--- config.mk ---
export PLATFORM = ihp-sg13g2
export DESIGN_NAME = mem_access_unit
export DESIGN_NICKNAME = d
export VERILOG_FILES = /design/src/rtl/mem_access_unit.sv
export SDC_FILE = /design/constraint.sdc
export NUM_CORES = 1
export LEC_CHECK = 0
export ABC_AREA = 1
export ABC_CLOCK_PERIOD_IN_PS = 2200
export BUFFER_PORTS_ARGS = -buffer_cell sg13g2_buf_2
export CORE_MARGIN = 20
export CORE_UTILIZATION = 40
export DETAILED_ROUTE_END_ITERATION = 10
export REMOVE_ABC_BUFFERS = 1
export SLEW_MARGIN = 10
export SYNTH_ARGS = -nofsm -noshare
export SYNTH_HDL_FRONTEND = slang
export SYNTH_SLANG_ARGS = --single-unit
--- constraint.sdc ---
create_clock -name clk -period 2.2 [get_ports clk]
set_input_delay 0.44 -clock clk [delete_from_list [all_inputs] [get_ports clk]]
set_output_delay 0.44 -clock clk [all_outputs]
set_load 0.02 [all_outputs]
--- src/rtl/mem_access_unit.sv ---
// Data-memory initiator: load/store over valid/ready, byte-accurate responses.
// Sub-word stores are done as a read-modify-write with full-word writes.
module mem_access_unit #(
    parameter int MEM_WORDS = 1024,
    parameter bit ERR_OOR   = 1'b1
) (
    input  logic        clk,
    input  logic        rst_n,
    input  logic        req_valid,
    output logic        req_ready,
    input  logic        req_we,
    input  logic [1:0]  req_size,
    input  logic        req_unsigned,
    input  logic [31:0] req_addr,
    input  logic [31:0] req_wdata,
    output logic        resp_valid,
    output logic        resp_err,
    output logic [31:0] resp_rdata,
    output logic        mem_ce,
    output logic        mem_we,
    output logic        mem_rr,
    output logic [3:0]  mem_w_mask,
    output logic [3:0]  mem_r_mask,
    output logic [31:0] mem_addr,
    output logic [31:0] mem_wdata,
    input  logic [31:0] mem_rdata
);

    typedef enum logic [2:0] {
        S_IDLE,
        S_LOAD,
        S_RMW_RD,
        S_RMW_WR,
        S_ST_W,
        S_RESP
    } state_t;

    localparam logic [31:0] MW = 32'(MEM_WORDS);

    state_t      state_q, state_d;
    logic [31:0] addr_q, addr_d;
    logic [31:0] wdata_q, wdata_d;
    logic [31:0] old_q, old_d;
    logic [31:0] rdata_q, rdata_d;
    logic [1:0]  size_q, size_d;
    logic        uns_q, uns_d;
    logic        err_q, err_d;

    logic        bad;
    logic [7:0]  rd_byte;
    logic [15:0] rd_half;
    logic [31:0] ext;
    logic [31:0] merged;
    logic [29:0] idx;

    always_ff @(posedge clk or negedge rst_n) begin
        if (!rst_n) begin
            state_q <= S_IDLE;
            addr_q  <= '0;
            wdata_q <= '0;
            old_q   <= '0;
            rdata_q <= '0;
            size_q  <= '0;
            uns_q   <= 1'b0;
            err_q   <= 1'b0;
        end else begin
            state_q <= state_d;
            addr_q  <= addr_d;
            wdata_q <= wdata_d;
            old_q   <= old_d;
            rdata_q <= rdata_d;
            size_q  <= size_d;
            uns_q   <= uns_d;
            err_q   <= err_d;
        end
    end

    // Request legality is judged on the live inputs at the accept edge.
    always_comb begin
        bad = 1'b0;
        unique case (req_size)
            2'b00:   bad = 1'b0;
            2'b01:   bad = req_addr[0];
            2'b10:   bad = |req_addr[1:0];
            default: bad = 1'b1;
        endcase
        if (ERR_OOR && ({2'b00, req_addr[31:2]} >= MW)) bad = 1'b1;
    end

    assign idx = 30'({2'b00, addr_q[31:2]} % MW);

    always_comb begin
        rd_byte = mem_rdata[7:0];
        unique case (addr_q[1:0])
            2'b00:   rd_byte = mem_rdata[7:0];
            2'b01:   rd_byte = mem_rdata[15:8];
            2'b10:   rd_byte = mem_rdata[23:16];
            default: rd_byte = mem_rdata[31:24];
        endcase
        rd_half = addr_q[1] ? mem_rdata[31:16] : mem_rdata[15:0];
        ext = mem_rdata;
        unique case (size_q)
            2'b00:   ext = {{24{rd_byte[7] & ~uns_q}}, rd_byte};
            2'b01:   ext = {{16{rd_half[15] & ~uns_q}}, rd_half};
            default: ext = mem_rdata;
        endcase
    end

    always_comb begin
        merged = wdata_q;
        if (size_q == 2'b00) begin
            merged = old_q;
            unique case (addr_q[1:0])
                2'b00:   merged[7:0]   = wdata_q[7:0];
                2'b01:   merged[15:8]  = wdata_q[7:0];
                2'b10:   merged[23:16] = wdata_q[7:0];
                default: merged[31:24] = wdata_q[7:0];
            endcase
        end else if (size_q == 2'b01) begin
            merged = addr_q[1] ? {wdata_q[15:0], old_q[15:0]}
                               : {old_q[31:16], wdata_q[15:0]};
        end
    end

    always_comb begin
        state_d    = state_q;
        addr_d     = addr_q;
        wdata_d    = wdata_q;
        old_d      = old_q;
        rdata_d    = rdata_q;
        size_d     = size_q;
        uns_d      = uns_q;
        err_d      = err_q;
        req_ready  = 1'b0;
        resp_valid = 1'b0;
        resp_err   = 1'b0;
        mem_ce     = 1'b0;
        mem_we     = 1'b0;
        mem_rr     = 1'b0;
        mem_w_mask = 4'b0000;
        mem_r_mask = 4'b0000;
        mem_addr   = '0;
        mem_wdata  = '0;
        unique case (state_q)
            S_IDLE: begin
                req_ready = 1'b1;
                if (req_valid) begin
                    addr_d  = req_addr;
                    wdata_d = req_wdata;
                    size_d  = req_size;
                    uns_d   = req_unsigned;
                    err_d   = bad;
                    if (bad) begin
                        rdata_d = '0;
                        state_d = S_RESP;
                    end else if (!req_we) begin
                        state_d = S_LOAD;
                    end else if (req_size == 2'b10) begin
                        state_d = S_ST_W;
                    end else begin
                        state_d = S_RMW_RD;
                    end
                end
            end
            S_LOAD: begin
                mem_ce     = 1'b1;
                mem_rr     = 1'b1;
                mem_r_mask = 4'b1111;
                mem_addr   = {idx, 2'b00};
                rdata_d    = ext;
                state_d    = S_RESP;
            end
            S_RMW_RD: begin
                mem_ce     = 1'b1;
                mem_rr     = 1'b1;
                mem_r_mask = 4'b1111;
                mem_addr   = {idx, 2'b00};
                old_d      = mem_rdata;
                state_d    = S_RMW_WR;
            end
            S_RMW_WR: begin
                mem_ce     = 1'b1;
                mem_we     = 1'b1;
                mem_w_mask = 4'b1111;
                mem_addr   = {idx, 2'b00};
                mem_wdata  = merged;
                rdata_d    = '0;
                state_d    = S_RESP;
            end
            S_ST_W: begin
                mem_ce     = 1'b1;
                mem_we     = 1'b1;
                mem_w_mask = 4'b1111;
                mem_addr   = {idx, 2'b00};
                mem_wdata  = wdata_q;
                rdata_d    = '0;
                state_d    = S_RESP;
            end
            S_RESP: begin
                resp_valid = 1'b1;
                resp_err   = err_q;
                state_d    = S_IDLE;
            end
            default: state_d = S_IDLE;
        endcase
    end

    assign resp_rdata = rdata_q;

endmodule

==> impl_metrics.csv, run 1 <==
group,metric,value,unit
power_and_ir_drop,switching_power,0.00308,W
worst_setup_path,end_kind,"output port",
die,start_util,41.3,%
placement,portBuffers,190,
worst_setup_path,reg2regPathDepth,11,
routing,routed_wl,29100,µm
timing,fin_crit,2.05,ns
power_and_ir_drop,intPower,0.00714,W
die,die-area,42900,µm²
worst_setup_path,path_max_fanout,8,
synthesis,yosysSeqAreaShare,50.4,%
clock_network,cts_num_sinks,115,
global_route,grt_max_degree,17,
global_route,gr-total-overflow,0,
die,ios,213,
power_and_ir_drop,clkPwrFrac,29.5,%
global_route,grt_pass1_vias,5873,
finish,area_growth,30.1,%
synthesis,synth_compound_area_share,12.3,%
finish,drive_gt1_share,27.0,%
synthesis,synth_top_area_share,50.4,%
worst_setup_path,r2r_setup_slack,0.59,ns
power_and_ir_drop,comb_power_share,30.7,%
synthesis,ys_seq_elements,115,
run_status,violations,"max-fanout violations",
worst_setup_path,r2r_end,"resp_rdata[27]",
finish,fin_area,14500,µm²
routing,drt_iter0_markers,264,
worst_setup_path,worstPathRequired,1.76,ns
timing,rsz0062_at_grt,"no",
clock_network,clk_latency,0.37,ns
power_and_ir_drop,switching_share,30.2,%
timing,maxSlewViolCount,0,
synthesis,synth.area.top_cells,"dfrbpq_1 (50%), nand2_1 (9.5%), mux2_1 (8.3%)",
clock_network,cts_root_buffer,"buf_8",
routing,first_pass_iters,4,
worst_setup_path,cp-startpoint,"addr_q[1]",
finish,nNetsFinal,1083,
die,core_area,27100,µm²
global_route,grt_pass1_wl,42300,µm
synthesis,synth_comb_area_leader,"simple AND/OR/NAND/NOR gates",
timing,setup_viol,0,
timing,whs,0.256,ns
power_and_ir_drop,p_total,0.0102,W
power_and_ir_drop,ir_worst_vdd,22.4,mV
clock_network,clock_path_buffers,3,
timing,worst_slew_margin_rel,79.9,%
routing,via_per_inst,5.63,
synthesis,ys_types,25,
timing,worst_pin_slew,0.504,ns
power_and_ir_drop,p_seq_share,39.9,%
run_status,status,"finished, violations left",
synthesis,syn_avg_cell_area,15.7,µm²
hold_path,holdCritPathClass,"in2reg",
synthesis,synth_cells,711,
synthesis,synth_mux_area_share,8.28,%
worst_setup_path,crit_type,"reg2out",
placement,dp_hpwl,23900,µm
routing,vias,5576,
routing,postRouteAntennaNets,0,
timing,hold_violations,0,
global_route,antenna_found_initial,0,
timing,tns,0,ns
worst_setup_path,r2r_start,"addr_q[1]",
synthesis,synth_area,11200,µm²
synthesis,yosys.area.top_type,"dfrbpq_1",
synthesis,synthXorXnorAreaFrac,0,%
clock_network,cts_inserted_buffers,49,
timing,fmax,0.487,GHz
global_route,grt.total_usage,8.98,%
power_and_ir_drop,power_density,703,nW/µm²
worst_setup_path,critPathArrivalTime,1.61,ns
clock_network,clk_pin_slew,0.02,ns
timing,finalClockSkew,0.00427,ns
routing,drc,0,
flow_run,cap_violations,0,
timing,drv_fanout,1,
synthesis,synthSimpleGateAreaFrac,20.5,%
worst_setup_path,startpoint_type,"flip-flop",
die,tap_cells,0,
die,rows,43,
placement,placed_area,13000,µm²
power_and_ir_drop,p_leak,887,nW
die,die_w,207,µm
routing,wire_per_inst,29.4,µm
clock_network,htree_levels,5,
finish,antenna_cells,0,
clock_network,cts_tree,"done",
placement,gp_congestion,0.617,
worst_setup_path,cp-endpoint,"mem_wdata[25]",
die,dieHeight,207,µm
timing,period_share,93.4,%
synthesis,yosys_warnings,1,
==> layer usage <==
layer,up-vias,part of all wire [%],wire length [µm],track usage [%]
Metal4,2,2.4,705,0
Metal3,114,49,14300,16.0
Metal1,2972,-,-,-
Metal5,-,0.024,7,0
Metal2,2488,48,14100,20.3
==> how the worst min path moves through the flow <==
stage | from | end | slack (ns) | depth (start not counted)
floorplan | old_q[8] | old_q[8] | 0.27 | 2
global placement | old_q[12] | old_q[12] | 0.28 | 2
detailed placement | old_q[8] | old_q[8] | 0.28 | 2
CTS | req_wdata[1] | wdata_q[1] | 0.24 | 3
global route | req_unsigned | uns_q | 0.23 | 3
finish | req_unsigned | uns_q | 0.26 | 3
==> flip-flops by register name, indices dropped and copies added, names as in the netlist <==
name	flops
state_q	3
resp_rdata	32
wdata_q	32
size_q	2
err_q	1
old_q	32
uns_q	1
addr_q	12
==> through the flow <==
step	util [%]	cells	worst slack, ns
CTS	53.7	991	0.109
global placement	47.9	929	0.543
detailed placement	47.9	929	0.492
finish	53.7	991	0.146
global route	53.7	991	0.0123
floorplan	-	660	-0.655
==> critical path, stage by stage, from the launching register on <==
cell	delay, ns
dfrbpq_1	0.24
nand2_2	0.11
nor2_1	0.35
buf_1	0.18
a22oi_1	0.08
a21oi_1	0.09
nand2b_1	0.09
buf_2	0.11
==> kinds of logic (layout without fill, tap and decap cells) <==
family / count (synthesis) / in the layout
DFF: 115 / 115
other: 1 / 22
and+or+nand+nor: 286 / 286
muxes: 51 / 51
AOI/OAI and AO/OA: 141 / 141
buffers and inverters: 117 / 376
==> synth_stat cells <==
library cell / instances
nand2_1: 146
dfrbpq_1: 115
o21ai_1: 68
nand3_1: 62
mux2_1: 51
buf_1: 44
inv_1: 38
a22oi_1: 37
nor2_1: 34
a21oi_1: 31
buf_2: 17
nand2b_1: 15
nor2b_1: 11
buf_4: 8
nand2_2: 8
inv_2: 5
a21oi_2: 4
and2_1: 4
nor2_2: 4
buf_8: 2
inv_4: 2
nor3_1: 2
a21o_1: 1
buf_16: 1
tielo: 1
==> placed cells by master, fill, tap and decap left out, types with 8 or more instances in the layout <==
cell	n
nand2b_1	15
a21oi_1	31
nor2_1	33
nand3_1	62
inv_1	51
buf_8	33
buf_1	74
buf_2	194
nand2_1	146
nor2b_1	11
nand2_2	8
dfrbpq_1	115
tielo	22
a22oi_1	37
buf_16	16
o21ai_1	68
mux2_1	51
==> layout make-up <==
| type | instances | area, µm² |
|---|---|---|
| Timing Repair Buffer | 269 | 2310 |
| Clock inverter | 13 | 70.8 |
| Tie cell | 22 | 160 |
| Multi-Input combinational cell | 478 | 4590 |
| Fill cell | 1543 | 12500 |
| Sequential cell | 115 | 5630 |
| Clock buffer | 49 | 1500 |
| Inverter | 45 | 265 |
==> power by group through the flow <==
stage               registers [W]  clock network (W)  logic (W)
floorplan                 0.00414                  0    0.00180
global placement          0.00410                  0    0.00312
detailed placement        0.00410                  0    0.00314
CTS                       0.00408            0.00304    0.00315
global route              0.00414            0.00315    0.00345
finish                    0.00408            0.00301    0.00314
==> timing repair <==
action | CTS | global route
resized for setup | 0 | 1
endpoints found under the hold margin | 0 | 0
endpoints found under the setup margin | 0 | 8
setup buffers | 0 | 0
hold buffers | 0 | 0
No activity file was read; power rests on OpenSTA's default activity.
==> inputs of run 2 (changes only) <==
--- a/config.mk
+++ b/config.mk
@@ -5,7 +5,7 @@
 export SDC_FILE = /design/constraint.sdc
 export NUM_CORES = 1
 export LEC_CHECK = 0
-export ABC_AREA = 1
+export ABC_AREA = 0
 export ABC_CLOCK_PERIOD_IN_PS = 2200
 export BUFFER_PORTS_ARGS = -buffer_cell sg13g2_buf_2
 export CORE_MARGIN = 20
==> run 2 against run 1 <==
Net effect:
- the run still ends with max-fanout violations unresolved
- non-clock buffer count unchanged
- setup slack worse by 0.041 ns
- sequential share of layout area down 0.096 points
- first-iteration DRC count down 19%
- register-to-register slack worse by 0.14 ns
- total power up 1.6%
- critical endpoint is now mem_wdata[12]
==> impl_metrics.csv, run 2 <==
group,metric,value,unit
run_status,status,"finished, violations left",
run_status,violations,"max-fanout violations",
synthesis,ys_types,32,
finish,nNetsFinal,976,
synthesis,yosysSeqAreaShare,50.1,%
clock_network,htree_levels,5,
worst_setup_path,cp-startpoint,"state_q[0]",
synthesis,yosysMostFrequentCell,"dfrbpq_1",
synthesis,synth.area.top_cells,"dfrbpq_1 (50%), mux2_1 (15%), a21o_1 (5.2%)",
worst_setup_path,crit_type,"reg2out",
die,die_w,208,µm
worst_setup_path,r2r_start,"addr_q[1]",
placement,dp_hpwl,24400,µm
routing,vias,5393,
die,tap_cells,0,
synthesis,yosys_warnings,1,
worst_setup_path,path_max_fanout,8,
finish,multi_input_area,4640,µm²
finish,fin_area,14600,µm²
timing,finalClockSkew,0.00544,ns
die,start_util,41.4,%
placement,gp_congestion,0.614,
hold_path,hold_depth,2,
flow_run,cap_violations,0,
synthesis,syn_avg_cell_area,18.4,µm²
worst_setup_path,critPathArrivalTime,1.66,ns
clock_network,clock_path_buffers,3,
global_route,gr-total-overflow,0,
hold_path,hp-start,"req_addr[11]",
die,rows,43,
timing,period_share,95.2,%
timing,fmax,0.477,GHz
synthesis,yosys.area.top_type,"dfrbpq_1",
clock_network,cts_inserted_buffers,49,
timing,setup_viol,0,
finish,fillers,1490,
placement,portBuffers,190,
routing,postRouteAntennaNets,0,
finish,drive_gt1_share,30.0,%
global_route,grt.total_usage,9.34,%
clock_network,cts_root_buffer,"buf_8",
clock_network,clk_latency,0.37,ns
routing,wire_per_inst,34.1,µm
worst_setup_path,worstPathRequired,1.76,ns
timing,drv_fanout,1,
timing,hold_violations,0,
timing,worst_pin_slew,0.350,ns
timing,worst_slew_margin_rel,86.1,%
die,core_area,27200,µm²
routing,via_per_inst,6.10,
clock_network,cts_num_sinks,115,
timing,rsz0062_at_grt,"yes",
synthesis,yosys-top-cells-count,"dfrbpq_1 (115), mux2_1 (94), o21ai_1 (56)",
power_and_ir_drop,ir_worst_vdd,9.25,mV
finish,layout_common_cells,"buf_2 (194), dfrbpq_1 (115), mux2_1 (94)",
synthesis,ys.flop_type,"dfrbpq_1",
die,dieHeight,208,µm
global_route,grt_pass1_vias,5799,
synthesis,ys_seq_elements,115,
clock_network,clk_pin_slew,0.02,ns
timing,maxSlewViolCount,0,
power_and_ir_drop,p_leak,896,nW
worst_setup_path,startpoint_type,"flip-flop",
die,die-area,43100,µm²
placement,placed_area,12900,µm²
routing,first_pass_iters,4,
routing,drt_iter0_markers,213,
timing,final.setup.worst_slack,0.105,ns
routing,routed_wl,30200,µm
timing,fin_crit,2.10,ns
global_route,grt_pass1_wl,43900,µm
power_and_ir_drop,power_density,713,nW/µm²
global_route,antenna_found_initial,0,
routing,drc,0,
synthesis,synth_cells,611,
global_route,grt_max_degree,17,
synthesis,synth_area,11200,µm²
finish,area_growth,29.7,%
placement,pre_cts_ws,0.297,ns
finish,seqCellArea,5630,µm²
hold_path,holdCritPathClass,"in2reg",
finish,final_common_cell,"buf_2",
finish,antenna_cells,0,
worst_setup_path,end_kind,"output port",
worst_setup_path,reg2regPathDepth,8,
synthesis,synth_top_area_share,50.1,%
clock_network,cts_tree,"done",
die,ios,213,
-- run 2: changes by cell type after synthesis, sizes merged, moves of 7 or more --
cell    before  now
mux2        51   94
nor2        38    5
a22oi       37   51
nor2b       11   27
o21ai       68   56
nand2b      15    6
or3          0    7
nand3       62    4
nand2      154   23
a21o         1   47
buf         72   79
-- run 2: stage by stage --
step	hold WS [ns]	power (W)	instances	util [%]	setup TNS (ns)
5_1_grt	0.238	0.0109	884	53.7	-0.00557
3_3_place_gp	0.294	0.00725	819	47.6	0
4_1_cts	0.244	0.0104	884	53.6	0
3_5_place_dp	0.301	0.00732	819	47.6	0
2_1_floorplan	0.279	0.00598	553	-	-20.74
6_report	0.262	0.0104	884	53.7	0
-- run 2: layout make-up --
class | instances | share of cell area [%]
timing repair buffer | 269 | 16.0
clock inverter | 13 | 0.486
inverter | 40 | 1.53
sequential | 115 | 38.7
multi-input combinational | 376 | 31.9
clock buffer | 49 | 10.3
tie | 22 | 1.10
-- run 2: metal layers --
metal   wire length, µm  vias to the layer above  GRT usage [%]
Metal4             1210                        0          0.406
Metal2            15300                     2527           22.9
Metal5                0                        -              0
Metal1                -                     2735              -
Metal3            13700                      131           14.9
-- run 2: final timing paths --
check,end,slack [ns]
setup / recovery,mem_wdata[12],0.10
hold / removal,addr_q[11],0.26
setup reg to reg,resp_rdata[10],0.45
hold reg to reg,resp_rdata[3],0.31
max in group asynchronous,wdata_q[25],1.31
min in group asynchronous,old_q[13],0.33
-- run 2: critical path, stage by stage (launching register included) --
cell      delay (ns)
dfrbpq_1        0.23
nor2b_2         0.18
nand2_1         0.14
buf_2           0.17
nor2_2          0.09
buf_1           0.19
a22oi_1         0.13
inv_1           0.05
buf_2           0.10
-- run 2: cell families after synthesis --
logic type,synth area share [%]
and+or+nand+nor,7.72
muxes,15.2
buffers and inverters,8.66
AOI/OAI and AO/OA,18.2
DFF,50.1
other,0.0646
-- run 2: what timing repair did --
action	4_1_cts	5_1_grt
setup endpoints to repair	4	31
hold buffers	0	0
setup buffers	3	0
resized for setup	0	6
pin swaps	2	0
-- run 2: power breakdown --
part	internal [W]	switching (W)
Sequential	0.00375	0.000321
Clock	0.00217	0.000872
Combinational	0.00143	0.00184
==> inputs of run 3 (changes only) <==
--- a/config.mk
+++ b/config.mk
@@ -11,6 +11,7 @@
 export CORE_MARGIN = 20
 export CORE_UTILIZATION = 40
 export DETAILED_ROUTE_END_ITERATION = 10
+export RECOVER_POWER = 50
 export REMOVE_ABC_BUFFERS = 1
 export SLEW_MARGIN = 10
 export SYNTH_ARGS = -nofsm -noshare
==> run 3 against run 2 <==
Net effect:
- the flow still finishes with violations (max-fanout violations)
- total power shrank 0.25%
- fmax is essentially flat
- setup slack gained 0.00099 ns
- combinational power is essentially flat
- count of clock-buffer cells in the layout is the same
- clock power is essentially flat
- non-clock buffer count is the same
- cell count is the same
- first-iteration DRC count grew 12%
- sequential share of layout area grew 0.14 points
- critical endpoint unchanged
- largest power group unchanged
==> impl_metrics.csv, run 3 (synthesis results as in run 2) <==
group,metric,value,unit
worst_setup_path,worstPathRequired,1.76,ns
die,ios,213,
clock_network,clk_latency,0.37,ns
timing,fin_crit,2.09,ns
run_status,violations,"max-fanout violations",
power_and_ir_drop,p_leak,896,nW
finish,area_growth,29.2,%
clock_network,htree_levels,5,
clock_network,cts_inserted_buffers,49,
global_route,gr-total-overflow,0,
die,rows,43,
worst_setup_path,cp_cell_sequence,"nor2b_2 -> nand2_1 -> buf_2 -> nor2_2 -> buf_1 -> a22oi_1 -> inv_1 -> buf_2",
timing,tns,0,ns
placement,dp_hpwl,24400,µm
global_route,antenna_found_initial,0,
global_route,grt_use_metal4,0.406,%
flow_run,cap_violations,0,
die,die-area,43100,µm²
die,dieHeight,208,µm
finish,antenna_cells,0,
timing,maxSlewViolCount,0,
routing,wl_metal4,1100,µm
worst_setup_path,cp-startpoint,"state_q[0]",
routing,drt_iter0_markers,238,
global_route,grt_pass1_wl,43900,µm
clock_network,clk_pin_slew,0.03,ns
placement,pre_cts_ws,0.297,ns
worst_setup_path,crit_type,"reg2out",
routing,via_per_inst,6.09,
worst_setup_path,reg2regPathDepth,8,
global_route,grtUsagemetal3,14.9,%
power_and_ir_drop,power_density,714,nW/µm²
worst_setup_path,r2r_start,"addr_q[1]",
run_status,status,"finished, violations left",
timing,setup_viol,0,
power_and_ir_drop,ir_worst_vdd,9.27,mV
worst_setup_path,startpoint_type,"flip-flop",
clock_network,cts_tree,"done",
worst_setup_path,end_kind,"output port",
global_route,gr-usage-metal2,22.9,%
clock_network,ctsHoldBuffers,0,
routing,routed_wl,30200,µm
timing,hold_violations,0,
finish,final_common_cell,"buf_2",
clock_network,cts_num_sinks,115,
timing,worst_slew_margin_rel,85.9,%
worst_setup_path,cpMaxStageDelayCell,"dfrbpq_1",
finish,layout_common_cells,"buf_2 (167), dfrbpq_1 (115), buf_1 (100)",
clock_network,cts_root_buffer,"buf_8",
routing,postRouteAntennaNets,0,
timing,drv_fanout,1,
global_route,grt.total_usage,9.34,%
global_route,grt_max_degree,17,
hold_path,holdCritPathClass,"in2reg",
finish,drive_gt1_share,26.8,%
hold_path,hold_depth,2,
worst_setup_path,critPathArrivalTime,1.65,ns
placement,placed_area,12900,µm²
die,core_area,27200,µm²
timing,fmax,0.478,GHz
placement,portBuffers,190,
die,tap_cells,0,
routing,wl_metal3,13700,µm
die,die_w,208,µm
routing,vias,5387,
worst_setup_path,critPathMaxStageDelay,0.23,ns
worst_setup_path,path_max_fanout,8,
timing,rsz0062_at_grt,"yes",
routing,metal2Wirelength,15400,µm
routing,drc,0,
global_route,busiest_layer,"Metal2",
timing,period_share,95.2,%
routing,first_pass_iters,4,
finish,fillers,1502,
finish,nNetsFinal,976,
die,start_util,41.4,%
global_route,grt_pass1_vias,5799,
timing,final.setup.worst_slack,0.106,ns
placement,gp_congestion,0.614,
hold_path,hp-start,"req_addr[11]",
timing,finalClockSkew,0.00630,ns
clock_network,clock_path_buffers,3,
finish,fin_area,14500,µm²
timing,worst_pin_slew,0.354,ns
worst_setup_path,worst_path_most_repeated_cell,"buf_2",
routing,wire_per_inst,34.2,µm
==> run 3: changes by cell type in the layout (fill, tap and decap cells not counted) <==
cell | before | now
nand2_1 | 21 | 22
nand2_2 | 2 | 1
buf_1 | 73 | 100
buf_2 | 194 | 167
==> run 3: worst max-delay path: cells and delay by family, from the launching register on <==
kind | cells | cell delay, ns
buffers and inverters | 4 | 0.51
AND/OR/NAND/NOR | 3 | 0.41
flip-flops | 1 | 0.23
AO/OA/AOI/OAI | 1 | 0.13
==> run 3: cell type report <==
type	count	area (µm²)	share of cell area (%)
sequential	115	5630	38.8
inverter	40	223	1.54
clock buffer	49	1500	10.4
timing repair buffer	269	2290	15.8
clock inverter	13	70.8	0.487
multi-input combinational	376	4640	32.0
tie	22	160	1.10
==> run 3: stage by stage <==
stage                     hold slack, ns  util, %  std cells  total power [W]
after floorplan                    0.279        -        553          0.00598
after global placement             0.294     47.6        819          0.00725
after detailed placement           0.301     47.6        819          0.00732
after CTS                          0.244     53.6        884           0.0104
after global routing               0.238     53.5        884           0.0108
final                              0.261     53.5        884           0.0104
==> run 3: per-layer routing <==
| layer | vias to the layer above | share of wire (%) |
|---|---|---|
| Metal1 | 2736 | - |
| Metal2 | 2527 | 51 |
| Metal3 | 124 | 45 |
| Metal4 | 0 | 3.7 |
| Metal5 | - | 0 |
==> run 3: power by group <==
group	internal [W]	switching (W)
clock network	0.00217	0.000878
logic	0.00140	0.00184
registers	0.00375	0.000319
==> run 3: path summary, 6_finish.rpt <==
kind / to / slack (ns)
setup / recovery: mem_wdata[12] / 0.11
max in group asynchronous: wdata_q[25] / 1.21
hold reg to reg: resp_rdata[3] / 0.31
setup reg to reg: resp_rdata[10] / 0.45
hold / removal: addr_q[11] / 0.26
min in group asynchronous: old_q[13] / 0.44
==> run 3: timing repair <==
action                                  CTS  global route
pin swaps                                 2             0
endpoints found under the setup margin    4            31
setup buffers                             3             0
gates resized for setup                   0             6
